### src/rtl/mc_control_pkg.sv
// Shared encodings for the multicycle CPU control path: FSM states, opcodes,
// ALUop codes, datapath mux selects and the decoded instruction class.
package mc_control_pkg;

  typedef enum logic [3:0] {
    S_IF       = 4'd0,
    S_ID       = 4'd1,
    S_EX_R     = 4'd2,
    S_EX_I     = 4'd3,
    S_MEM_ADDR = 4'd4,
    S_MEM_RD   = 4'd5,
    S_MEM_WR   = 4'd6,
    S_WB_ALU   = 4'd7,
    S_WB_MEM   = 4'd8,
    S_BEQ      = 4'd9,
    S_JAL      = 4'd10,
    S_ERR      = 4'd11
  } state_t;

  typedef enum logic [2:0] {
    CLS_R       = 3'd0,
    CLS_I       = 3'd1,
    CLS_LOAD    = 3'd2,
    CLS_STORE   = 3'd3,
    CLS_BEQ     = 3'd4,
    CLS_JAL     = 3'd5,
    CLS_ILLEGAL = 3'd6
  } op_class_t;

  localparam logic [6:0] OP_RTYPE = 7'b0110011;
  localparam logic [6:0] OP_ITYPE = 7'b0010011;
  localparam logic [6:0] OP_LOAD  = 7'b0000011;
  localparam logic [6:0] OP_STORE = 7'b0100011;
  localparam logic [6:0] OP_BEQ   = 7'b1100011;
  localparam logic [6:0] OP_JAL   = 7'b1101111;

  // ALUop codes are shared with ALUcontrol
  localparam logic [1:0] ALUOP_ADD   = 2'b00;
  localparam logic [1:0] ALUOP_SUB   = 2'b01;
  localparam logic [1:0] ALUOP_FUNCT = 2'b10;

  localparam logic [1:0] MTR_ALUOUT = 2'b00;
  localparam logic [1:0] MTR_MDR    = 2'b01;
  localparam logic [1:0] MTR_PC     = 2'b10;

  localparam logic [1:0] SRCA_PC    = 2'b00;
  localparam logic [1:0] SRCA_A     = 2'b01;
  localparam logic [1:0] SRCA_OLDPC = 2'b10;

  localparam logic [1:0] SRCB_B     = 2'b00;
  localparam logic [1:0] SRCB_4     = 2'b01;
  localparam logic [1:0] SRCB_IMM   = 2'b10;

endpackage

### src/rtl/mc_control_opcode_class.sv
// Combinational opcode -> instruction-class decode used by the ID and
// MEM_ADDR transitions of mc_control.
module opcode_class
  import mc_control_pkg::*;
(
  input  logic [6:0] opcode,
  output op_class_t  cls
);

  always_comb begin
    cls = CLS_ILLEGAL;
    case (opcode)
      OP_RTYPE: cls = CLS_R;
      OP_ITYPE: cls = CLS_I;
      OP_LOAD:  cls = CLS_LOAD;
      OP_STORE: cls = CLS_STORE;
      OP_BEQ:   cls = CLS_BEQ;
      OP_JAL:   cls = CLS_JAL;
      default:  cls = CLS_ILLEGAL;
    endcase
  end

endmodule

### src/rtl/mc_control.sv
// Main control FSM of the multicycle RV32I-subset CPU: one state per datapath
// step, Moore outputs (PCWrite in S_BEQ additionally follows the zero flag).
module mc_control
  import mc_control_pkg::*;
(
  input  logic       clk,
  input  logic       rst,
  input  logic [6:0] opcode,
  input  logic       zero,
  output logic       PCWrite,
  output logic       IorD,
  output logic       MemWrite,
  output logic       IRWrite,
  output logic       RegWrite,
  output logic [1:0] MemtoReg,
  output logic [1:0] ALUSrcA,
  output logic [1:0] ALUSrcB,
  output logic [1:0] ALUop,
  output logic       PCSource,
  output logic       instr_done,
  output logic       illegal
);

  state_t    state;
  state_t    next_state;
  op_class_t cls;

  logic pc_write;
  logic mem_write;
  logic ir_write;
  logic reg_write;
  logic done;
  logic err;

  opcode_class u_opcode_class (
    .opcode (opcode),
    .cls    (cls)
  );

  always_ff @(posedge clk) begin
    if (rst) begin
      state <= S_IF;
    end else begin
      state <= next_state;
    end
  end

  always_comb begin
    next_state = state;
    pc_write   = 1'b0;
    IorD       = 1'b0;
    mem_write  = 1'b0;
    ir_write   = 1'b0;
    reg_write  = 1'b0;
    MemtoReg   = MTR_ALUOUT;
    ALUSrcA    = SRCA_PC;
    ALUSrcB    = SRCB_B;
    ALUop      = ALUOP_ADD;
    PCSource   = 1'b0;
    done       = 1'b0;
    err        = 1'b0;
    case (state)
      S_IF: begin
        ir_write   = 1'b1;
        pc_write   = 1'b1;
        ALUSrcB    = SRCB_4;
        next_state = S_ID;
      end
      // ALUOut captures oldPC + imm here: the beq/jal target
      S_ID: begin
        ALUSrcA = SRCA_OLDPC;
        ALUSrcB = SRCB_IMM;
        case (cls)
          CLS_R:     next_state = S_EX_R;
          CLS_I:     next_state = S_EX_I;
          CLS_LOAD:  next_state = S_MEM_ADDR;
          CLS_STORE: next_state = S_MEM_ADDR;
          CLS_BEQ:   next_state = S_BEQ;
          CLS_JAL:   next_state = S_JAL;
          default:   next_state = S_ERR;
        endcase
      end
      S_EX_R: begin
        ALUSrcA    = SRCA_A;
        ALUop      = ALUOP_FUNCT;
        next_state = S_WB_ALU;
      end
      // addi forces add so imm bit 30 can never select sub
      S_EX_I: begin
        ALUSrcA    = SRCA_A;
        ALUSrcB    = SRCB_IMM;
        next_state = S_WB_ALU;
      end
      S_WB_ALU: begin
        reg_write  = 1'b1;
        done       = 1'b1;
        next_state = S_IF;
      end
      S_MEM_ADDR: begin
        ALUSrcA = SRCA_A;
        ALUSrcB = SRCB_IMM;
        if (cls == CLS_LOAD) begin
          next_state = S_MEM_RD;
        end else begin
          next_state = S_MEM_WR;
        end
      end
      S_MEM_RD: begin
        IorD       = 1'b1;
        next_state = S_WB_MEM;
      end
      S_WB_MEM: begin
        reg_write  = 1'b1;
        MemtoReg   = MTR_MDR;
        done       = 1'b1;
        next_state = S_IF;
      end
      S_MEM_WR: begin
        IorD       = 1'b1;
        mem_write  = 1'b1;
        done       = 1'b1;
        next_state = S_IF;
      end
      S_BEQ: begin
        ALUSrcA    = SRCA_A;
        ALUop      = ALUOP_SUB;
        PCSource   = 1'b1;
        pc_write   = zero;
        done       = 1'b1;
        next_state = S_IF;
      end
      // PC already holds oldPC+4, which is the link value
      S_JAL: begin
        PCSource   = 1'b1;
        pc_write   = 1'b1;
        reg_write  = 1'b1;
        MemtoReg   = MTR_PC;
        done       = 1'b1;
        next_state = S_IF;
      end
      S_ERR: begin
        err        = 1'b1;
        next_state = S_ERR;
      end
      default: begin
        err        = 1'b1;
        next_state = S_ERR;
      end
    endcase
  end

  // Reset suppresses every side effect in the same cycle it is asserted
  assign PCWrite    = pc_write  & ~rst;
  assign MemWrite   = mem_write & ~rst;
  assign IRWrite    = ir_write  & ~rst;
  assign RegWrite   = reg_write & ~rst;
  assign instr_done = done      & ~rst;
  assign illegal    = err       & ~rst;

endmodule

### config.mk
export PLATFORM = ihp-sg13g2
export DESIGN_NAME = mc_control
export DESIGN_NICKNAME = d
export VERILOG_FILES = /design/src/rtl/mc_control_pkg.sv /design/src/rtl/mc_control_opcode_class.sv /design/src/rtl/mc_control.sv
export SDC_FILE = /design/constraint.sdc
export NUM_CORES = 1
export LEC_CHECK = 0
export BUFFER_PORTS_ARGS = -buffer_cell sg13g2_buf_4
export CORE_AREA = 20 20 83 86
export CTS_BUF_LIST = sg13g2_buf_4 sg13g2_buf_8
export CTS_CLUSTER_SIZE = 4
export DETAILED_ROUTE_END_ITERATION = 10
export DIE_AREA = 0 0 103 106
export GPL_TIMING_DRIVEN = 0
export HOLD_SLACK_MARGIN = 0.08
export PLACE_DENSITY = 0.55
export SLEW_MARGIN = 30
export SYNTH_ARGS = -nofsm -noshare
export SYNTH_HDL_FRONTEND = slang
export SYNTH_SLANG_ARGS = --single-unit
### constraint.sdc
create_clock -name clk -period 0.8 [get_ports clk]
set_input_delay 0.08 -clock clk [delete_from_list [all_inputs] [get_ports clk]]
set_output_delay 0.08 -clock clk [all_outputs]
set_load 0.02 [all_outputs]
==> flow_summary.yaml, run 1 <==
run_status:
  status: "complete, but fails checks"
  failed_checks: "negative setup slack"
setup_path:
  path_max_fanout: 3
  cp-end-kind: "output pin"
  worstPathRequired_ns: 0.72
  crit_slowest_cell: "dfrbpq_2"
  cpPeakStageDelay_ns: 0.20
  cp_num_buf_inv: 3
  critPathLaunchType: "flip-flop"
  critPathTopFamily: "buffers and inverters"
  crit_chain: "buf_1 -> inv_1 -> nor2_2 -> a21oi_1 -> o21ai_1 -> buf_4"
  crit_type: "flip-flop to output pin"
  critPathArrivalTime_ns: 0.91
cells_and_area:
  regMostFlops: "state"
  multiInputGateArea_sq_um: 726
  fillers: 221
  reg_top3: "state (4)"
  largest_register_ffs: 4
  final_cell_area_sq_um: 1960
  syn_to_final_growth_pct: 115
  antenna_cells: 0
  drive_above_1_share_pct: 49.0
  nNetsFinal: 154
  regArea_sq_um: 203
  final_core_util_pct: 51.9
grt:
  grt_pass1_wl_microns: 4770
  overflow: 0
  antenna_found_initial: 0
  gr-usage-all-layers_pct: 3.92
  grt_max_degree: 9
  grt_pass1_vias: 774
clock_network:
  cts_tree: "done"
  cts.sinks: 4
  cts-root-buf: "buf_4"
  cts_max_level: 1
  clkTransAtPathRegs_ns: 0.03
  clock_path_buffers: 2
  clk_latency_ns: 0.15
  cts_buffers: 3
floorplanning:
  dieArea_sq_um: 10900
  io_pins: 26
  core_region_area_sq_um: 3770
  die_x_microns: 103
  placementRows: 16
  die_h_microns: 106
  start_util_pct: 24.1
  tap_cells: 0
sta:
  fmax_mhz: 1010
  finalHoldViolCount: 0
  min_period_ns: 0.986
  worstMarginPinSlew_ns: 0.209
  period_share_pct: 123
  setup_ws_ns: -0.186
  finalClockSkew_ns: 0.000150
  maxSlewViolCount: 0
  setup_viol: 18
  relSlewSlack_pct: 91.7
  rsz0062_at_grt: "true"
  drv_fanout: 0
placed_design:
  place_congestion: 0.499
  post-place-ws_ns: -0.250
  io_buffer_count: 24
  placed_area_sq_um: 1340
  dp_hpwl_microns: 2150
logic_synthesis:
  yosys.area.top_type: "dfrbpq_1"
  synth_flop_cell: "dfrbpq_1"
  syn_inst: 81
  yosys_warnings: 1
  yosysUniqueCellTypes: 27
  synthTopCellsByArea: "dfrbpq_1 22%, a21oi_1 11%, nor2_1 10%, nor3_1 7.0%, nand2b_1 4.0%"
  seq_area_frac_synth_pct: 21.5
  synth_area_sq_um: 911
  synth_top_cells_by_count: "13 x nor2_1, 11 x a21oi_1, 7 x nor3_1"
  postSynthRegisterBits: 4
  synth_top_cell_area_share_pct: 21.5
  post-synth-top-count-cell: "nor2_1"
  syn_avg_cell_area_sq_um: 11.2
route:
  metal4_length_microns: 46
  vias: 815
  wl_metal2_microns: 1940
  wl_metal3_microns: 1350
  drc: 0
  drt-initial-drc-count: 91
  post_drt_wl_per_cell_microns: 23.3
  wirelength_microns: 3340
  avgViaCountPerCell: 5.70
  drtAntennaViolNets: 0
  first_pass_iters: 4
power_and_ir_drop:
  vdd_drop_max_mv: 12.1
  power_frac_clock_pct: 6.6
  p_sw_mw: 1.13
  powerDensity_nw_per_um2: 1530
  seqPwrFrac_pct: 14.9
  p_leak_nw: 135
  swShare_pct: 37.9
  power.internal_mw: 1.86
  power_frac_comb_pct: 78.5
min_path:
  hold_path_class: "primary input to flip-flop"
run:
  drv_cap: 0
## metrics by stage
| step | hold WS (ns) | power (mW) | setup TNS (ns) | cells |
|---|---|---|---|---|
| floorplan | 0.259 | 1.23 | -0.00146 | 84 |
| global placement | 0.369 | 1.72 | -0.514 | 108 |
| detailed placement | 0.394 | 1.75 | -3.31 | 113 |
| CTS | 0.241 | 2.63 | -2.19 | 135 |
| global route | 0.248 | 3.16 | -3.22 | 143 |
| finish | 0.231 | 3.00 | -2.32 | 143 |
## routing by layer
metal	share of wire (%)	up-vias	track usage (%)
Metal3	40	16	5.30
Metal1	-	407	-
Metal4	1.4	0	0
Metal2	58	392	11.3
Metal5	0	-	0
## cell usage in the layout (no fill, tap or decap)
| master | instances |
|---|---|
| a21oi_2 | 6 |
| or3_1 | 1 |
| and3_1 | 1 |
| a22oi_1 | 1 |
| nor3_1 | 3 |
| inv_1 | 3 |
| dfrbpq_2 | 4 |
| nor2b_1 | 2 |
| o21ai_1 | 3 |
| nand2b_2 | 1 |
| nand2b_1 | 3 |
| a21oi_1 | 5 |
| nor2_2 | 7 |
| buf_2 | 5 |
| tiehi | 4 |
| buf_1 | 21 |
| buf_16 | 3 |
| nand4_1 | 2 |
| nor3_2 | 5 |
| or4_1 | 1 |
| a221oi_1 | 2 |
| nor2b_2 | 1 |
| nand3_1 | 4 |
| nand2_2 | 2 |
| nand3b_1 | 1 |
| buf_4 | 19 |
| a21o_1 | 1 |
| inv_4 | 2 |
| buf_8 | 15 |
| and2_1 | 3 |
| or2_1 | 3 |
| nor4_1 | 1 |
| nand2_1 | 2 |
| nor2_1 | 6 |
## timing repair
| action | CTS | global route |
|---|---|---|
| hold buffers | 0 | 0 |
| endpoints found under the setup margin | 20 | 20 |
| cloned | 0 | 0 |
| setup buffers | 19 | 8 |
| gates resized for setup | 41 | 19 |
| pin swaps | 10 | 9 |
## final timing paths
path	start	end	slack, ns	cells after the start
max reg2reg	state[2]	state[0]	-0.11	6
min	opcode[5]	state[0]	0.23	4
max	state[2]	ALUSrcA[0]	-0.19	6
min reg2reg	state[3]	state[3]	0.49	4
## cell families (layout without fill, tap and decap cells)
group | count (synthesis) | in the layout | synth area share, %
simple gates | 49 | 49 | 48.6
flops | 4 | 4 | 21.5
buf+inv | 9 | 68 | 9.36
compound gates | 18 | 18 | 19.7
other cells | 1 | 4 | 0.797
## area by class of cell
cell class,count,share of cell area (%)
repair buffers,56,43.0
tie cells,4,1.48
multi-input cells,67,37.0
inverters,4,1.67
flip-flops and latches,4,10.4
clock inverters,1,0.278
clock buffers,3,2.22
plain buffers,4,3.98
## worst min-delay path, cell delays in order
cell,delay [ns]
buf_4,0.07
nand3_1,0.07
nand4_1,0.07
o21ai_1,0.06
## power by group through the flow
| stage | clock [mW] | combinational [mW] | sequential (mW) |
|---|---|---|---|
| global route | 0.211 | 2.50 | 0.452 |
| CTS | 0.199 | 1.99 | 0.447 |
| floorplan | 0 | 0.806 | 0.420 |
| finish | 0.198 | 2.35 | 0.447 |
| detailed placement | 0 | 1.32 | 0.431 |
| global placement | 0 | 1.29 | 0.430 |
No activity file was read; power rests on OpenSTA's default activity.
==> run 2: changes to the inputs <==
--- a/config.mk
+++ b/config.mk
@@ -5,16 +5,18 @@
 export SDC_FILE = /design/constraint.sdc
 export NUM_CORES = 1
 export LEC_CHECK = 0
+export ABC_AREA = 1
 export BUFFER_PORTS_ARGS = -buffer_cell sg13g2_buf_4
-export CORE_AREA = 20 20 83 86
+export CORE_MARGIN = 20
+export CORE_UTILIZATION = 25
 export CTS_BUF_LIST = sg13g2_buf_4 sg13g2_buf_8
 export CTS_CLUSTER_SIZE = 4
 export DETAILED_ROUTE_END_ITERATION = 10
-export DIE_AREA = 0 0 103 106
 export GPL_TIMING_DRIVEN = 0
 export HOLD_SLACK_MARGIN = 0.08
-export PLACE_DENSITY = 0.55
+export PLACE_DENSITY = 0.57
 export SLEW_MARGIN = 30
 export SYNTH_ARGS = -nofsm -noshare
 export SYNTH_HDL_FRONTEND = slang
+export SYNTH_HIERARCHICAL = 1
 export SYNTH_SLANG_ARGS = --single-unit
==> run 2 against run 1 <==
Compared with the run above: the run still ends with negative setup slack unresolved; combinational power fell by 39%; critical endpoint is now IorD; synthesized cell count rose by 17%; non-clock buffer count fell by 9; largest power group unchanged; core utilization fell by 2.8 points; clock skew barely moved; die area fell by 4.5%; routed wire length fell by 18%; fmax rose by 4.5%.
==> flow_summary.yaml, run 2 <==
cells_and_area:
  stdcell_count: 151
  largest_register_ffs: 4
  fillers: 238
  mostFrequentLayoutCell: "buf_4"
  reg_top3: "state (4)"
  syn_to_final_growth_pct: 78.6
  layout_common_cells: "22 x buf_4, 20 x buf_1, 13 x nand2_2, 11 x inv_1, 11 x nand2_1"
  final_cell_area_sq_um: 1720
  regMostFlops: "state"
  antenna_cells: 0
  nNetsFinal: 163
  drive_above_1_share_pct: 48.3
min_path:
  hold_path_class: "primary input to flip-flop"
sta:
  fmax_mhz: 1060
  totalNegativeSetupSlack_ns: -1.56
  period_share_pct: 118
  relSlewSlack_pct: 92.6
  min_period_ns: 0.944
  drv_fanout: 0
  finalClockSkew_ns: 0.000314
  setup_viol: 20
  maxSlewViolCount: 0
  rsz0062_at_grt: "true"
  finalHoldViolCount: 0
  setup_ws_ns: -0.144
  worstMarginPinSlew_ns: 0.186
  whs_ns: 0.124
floorplanning:
  dieArea_sq_um: 10400
  placementRows: 15
  die_h_microns: 102
  die_x_microns: 102
  tap_cells: 0
  io_pins: 26
  core_region_area_sq_um: 3510
  start_util_pct: 27.5
clock_network:
  cts_buffers: 3
  clock_path_buffers: 2
  cts.sinks: 4
  cts_tree: "done"
  cts-root-buf: "buf_4"
  cts_max_level: 1
  clk_latency_ns: 0.15
  clkTransAtPathRegs_ns: 0.03
route:
  wl_metal2_microns: 1610
  first_pass_iters: 4
  wl_metal3_microns: 1090
  vias: 717
  wirelength_microns: 2740
  drc: 0
  avgViaCountPerCell: 4.75
  drt-initial-drc-count: 35
  post_drt_wl_per_cell_microns: 18.1
  metal4_length_microns: 35
  drtAntennaViolNets: 0
logic_synthesis:
  yosysUniqueCellTypes: 20
  seq_area_frac_synth_pct: 20.3
  synth_flop_cell: "dfrbpq_1"
  yosys.area.top_type: "dfrbpq_1"
  postSynthRegisterBits: 4
  synth_area_sq_um: 965
  synth_top_cell_area_share_pct: 20.3
  syn_avg_cell_area_sq_um: 10.2
  syn_inst: 95
  yosys_warnings: 4
  post-synth-top-count-cell: "nand2_1"
  synth_top_cells_by_count: "18 x nand2_1, 14 x nor2_1, 12 x inv_1"
  synthTopCellsByArea: "dfrbpq_1 20%, nand2_1 14%, nor2_1 11%, a21oi_1 7.5%, inv_1 6.8%"
grt:
  gr-usage-all-layers_pct: 3.72
  grt_max_degree: 9
  antenna_found_initial: 0
  overflow: 0
  grt_pass1_vias: 725
  grt_pass1_wl_microns: 4550
placed_design:
  dp_hpwl_microns: 2040
  placed_area_sq_um: 1350
  io_buffer_count: 24
  place_congestion: 0.527
  placed_cells: 123
setup_path:
  worstPathRequired_ns: 0.72
  critPathArrivalTime_ns: 0.86
  critPathLaunchType: "flip-flop"
  cpPeakStageDelay_ns: 0.22
  crit_slowest_cell: "dfrbpq_2"
  cp-end-kind: "output pin"
  crit_chain: "inv_8 -> nor2_2 -> nor2b_1 -> inv_1 -> o21ai_1 -> buf_4"
  crit_type: "flip-flop to output pin"
  path_max_fanout: 4
run:
  drv_cap: 0
power_and_ir_drop:
  powerDensity_nw_per_um2: 1210
  vdd_drop_max_mv: 10.4
  total_power_mw: 2.09
  p_leak_nw: 121
run_status:
  failed_checks: "negative setup slack"
  status: "complete, but fails checks"
==> run 2: cell types whose count changed after synthesis, sizes merged, moves of 3 or more <==
cell | before | now
a21oi | 11 | 8
and2 | 3 | 0
buf | 5 | 1
inv | 4 | 19
nand2 | 4 | 24
nand2b | 4 | 0
nor2 | 13 | 19
nor3 | 8 | 3
==> run 2: layout make-up <==
type	count	area (sq um)	share of cell area (%)
Sequential cell	4	203	11.8
Clock buffer	3	43.5	2.53
Buffer	1	14.5	0.842
Inverter	19	140	8.11
Multi-Input combinational cell	70	684	39.7
Tie cell	4	29.0	1.68
Timing Repair Buffer	50	610	35.4
==> run 2: logic make-up (layout without fill, tap and decap cells) <==
kind of cell | count (synthesis) | count (layout) | share of synthesized area [%]
and+or+nand+nor | 56 | 56 | 49.1
buffers and inverters | 20 | 73 | 15.8
AOI/OAI and AO/OA | 13 | 13 | 12.6
DFF | 4 | 4 | 20.3
other | 1 | 4 | 0.752
xor gates and xnor gates | 1 | 1 | 1.50
==> run 2: repair_timing <==
item | 4_1_cts | 5_1_grt
hold buffers | 1 | 0
pin swaps | 11 | 9
hold endpoints to repair | 1 | 0
setup buffers | 21 | 6
setup endpoints to repair | 20 | 20
gates resized for setup | 16 | 16
==> run 2: report_power, final <==
part	total (mW)	switching, mW	internal, mW
registers	0.475	0.0875	0.387
clock network	0.185	0.0487	0.136
logic	1.43	0.722	0.706
==> run 2: final timing paths <==
| kind | start | end | slack (ns) | depth (start not counted) |
|---|---|---|---|---|
| worst min register to register | state[3] | state[3] | 0.51 | 3 |
| worst max-delay path | state[2] | IorD | -0.14 | 6 |
| worst max register to register | state[0] | state[2] | -0.10 | 6 |
| worst min-delay path | rst | state[0] | 0.12 | 3 |
==> run 2: through the flow <==
step / setup WS, ns / utilization, %
after floorplan: -0.0574 / -
after global placement: -0.255 / 38.3
after detailed placement: -0.274 / 38.6
after CTS: -0.124 / 46.6
after global routing: -0.185 / 49.1
final: -0.144 / 49.1
==> run 2: critical path, delay by kind of cell, from the launching register on <==
| family | cells | cell delay [ns] |
|---|---|---|
| compound gates | 1 | 0.05 |
| buf+inv | 3 | 0.23 |
| flops | 1 | 0.22 |
| simple gates | 2 | 0.22 |
==> run 2: per-layer routing <==
metal,GRT usage (%),share of wire [%],vias up
Metal1,-,-,405
Metal2,10.4,59,303
Metal3,5.20,40,9
Metal4,0,1.3,0
Metal5,0,0,-
==> run 3: changes to the inputs <==
--- a/config.mk
+++ b/config.mk
@@ -14,9 +14,10 @@
 export DETAILED_ROUTE_END_ITERATION = 10
 export GPL_TIMING_DRIVEN = 0
 export HOLD_SLACK_MARGIN = 0.08
-export PLACE_DENSITY = 0.57
+export PLACE_DENSITY = 0.55
 export SLEW_MARGIN = 30
 export SYNTH_ARGS = -nofsm -noshare
 export SYNTH_HDL_FRONTEND = slang
 export SYNTH_HIERARCHICAL = 1
 export SYNTH_SLANG_ARGS = --single-unit
+export TNS_END_PERCENT = 10
==> constraint.sdc (replaced) <==
create_clock -name clk -period 1.1 [get_ports clk]
set_input_delay 0.11 -clock clk [delete_from_list [all_inputs] [get_ports clk]]
set_output_delay 0.11 -clock clk [all_outputs]
set_load 0.02 [all_outputs]
==> run 3 against run 2 <==
Compared with the run above: the run now ends clean; combinational power is 48% lower; register-to-register slack better by 0.37 ns; critical path type unchanged; clock skew hardly changed; largest power group unchanged; sequential cell count is the same; first-iteration DRC count fell by 26%; critical endpoint is now PCWrite; count of clock-buffer cells in the layout did not move.
==> flow_summary.yaml, run 3 (synthesis results as in run 2) <==
sta:
  relSlewSlack_pct: 90.0
  drv_fanout: 0
  min_period_ns: 1.01
  period_share_pct: 91.8
  finalClockSkew_ns: 0.000436
  fmax_mhz: 990
  setup_viol: 0
  setup_ws_ns: 0.0902
  maxSlewViolCount: 0
  finalHoldViolCount: 0
  whs_ns: 0.0970
  totalNegativeSetupSlack_ns: 0
  worstMarginPinSlew_ns: 0.252
  rsz0062_at_grt: "false"
floorplanning:
  die_x_microns: 102
  tap_cells: 0
  die_h_microns: 102
  dieArea_sq_um: 10400
  io_pins: 26
  core_region_area_sq_um: 3510
  placementRows: 15
  start_util_pct: 27.5
run:
  drv_cap: 0
route:
  wl_metal3_microns: 941
  avgViaCountPerCell: 4.88
  drt-initial-drc-count: 26
  post_drt_wl_per_cell_microns: 18.4
  drc: 0
  wl_metal2_microns: 1360
  first_pass_iters: 4
  drtAntennaViolNets: 0
  wirelength_microns: 2320
  vias: 615
  metal4_length_microns: 9
cells_and_area:
  fillers: 253
  antenna_cells: 0
  final_core_util_pct: 39.7
  drive_above_1_share_pct: 38.9
  syn_to_final_growth_pct: 44.4
  nNetsFinal: 138
  layout_common_cells: "28 x buf_4, 18 x nand2_1, 13 x nor2_1, 12 x inv_1, 8 x a21oi_1"
  reg_top3: "state (4)"
  largest_register_ffs: 4
  regMostFlops: "state"
  mostFrequentLayoutCell: "buf_4"
clock_network:
  post-cts-setup-buffer-count: 0
  cts.sinks: 4
  clk_latency_ns: 0.15
  cts_hold_buf: 0
  cts_buffers: 3
  cts_max_level: 1
  clock_path_buffers: 2
  cts-root-buf: "buf_4"
  clkTransAtPathRegs_ns: 0.03
  cts_tree: "done"
min_path:
  hold_path_class: "primary input to flip-flop"
setup_path:
  cp_common_cell: "a21oi_1"
  cpPeakStageDelay_ns: 0.24
  cp_num_buf_inv: 1
  worstPathRequired_ns: 0.99
  crit_slowest_cell: "dfrbpq_2"
  critPathLaunchType: "flip-flop"
  crit_chain: "nand2_2 -> nor3_1 -> a21oi_1 -> a21oi_1 -> buf_4"
  critPathArrivalTime_ns: 0.90
  crit_type: "flip-flop to output pin"
  path_max_fanout: 7
  critPathTopFamily: "simple AND/OR/NAND/NOR gates"
  cp-end-kind: "output pin"
run_status:
  status: "finished, final reports clean"
placed_design:
  io_buffer_count: 24
  place_congestion: 0.493
  dp_hpwl_microns: 2010
  post-place-ws_ns: 0.0105
power_and_ir_drop:
  powerDensity_nw_per_um2: 872
  vdd_drop_max_mv: 4.32
  p_leak_nw: 138
grt:
  grt_pass1_vias: 629
  gr-usage-all-layers_pct: 3.30
  antenna_found_initial: 0
  overflow: 0
  grt_pass1_wl_microns: 3880
  grt_max_degree: 9
-- run 3: cell count changes in the layout (fill, tap and decap cells not counted), moves of 3 or more --
cell,previous run,this run
a21oi_1,5,8
a21oi_2,3,0
buf_1,20,1
buf_2,5,0
buf_4,22,28
buf_8,6,0
nand2_1,11,18
nand2_2,13,6
nor2_1,10,13
nor2_2,9,6
-- run 3: worst paths after layout --
check	from	to	slack [ns]	depth (start not counted)
max	state[3]	PCWrite	0.09	5
min	rst	state[1]	0.1	2
max reg2reg	state[2]	state[0]	0.27	6
min reg2reg	state[3]	state[3]	0.42	2
-- run 3: where the power goes --
part	switching, mW	internal [mW]	total (mW)
Sequential	0.0632	0.277	0.340
Clock	0.0380	0.0988	0.137
Combinational	0.410	0.329	0.738
-- run 3: through the flow --
stage / power [mW] / area (sq um) / cells
floorplan: 0.759 / 987 / 98
global placement: 1.08 / 1340 / 122
detailed placement: 1.09 / 1340 / 123
CTS: 1.23 / 1390 / 126
global route: 1.32 / 1390 / 126
finish: 1.22 / 1390 / 126
-- run 3: metal layers --
metal	track usage, %	part of all wire, %	vias to the layer above
Metal2	9.11	59	255
Metal5	0	0	-
Metal3	4.69	41	4
Metal1	-	-	356
Metal4	0	0.39	0
-- run 3: layout make-up --
| type | count | area [sq um] | share of cell area [%] |
|---|---|---|---|
| Buffer | 1 | 14.5 | 1.04 |
| Tie cell | 4 | 29.0 | 2.08 |
| Timing Repair Buffer | 25 | 356 | 25.5 |
| Inverter | 19 | 138 | 9.90 |
| Sequential cell | 4 | 200 | 14.3 |
| Clock buffer | 3 | 43.5 | 3.12 |
| Multi-Input combinational cell | 70 | 613 | 44.0 |
-- run 3: repair_timing --
action	CTS	global route
endpoints found under the hold margin	0	0
endpoints found under the setup margin	0	4
resized for setup	0	3
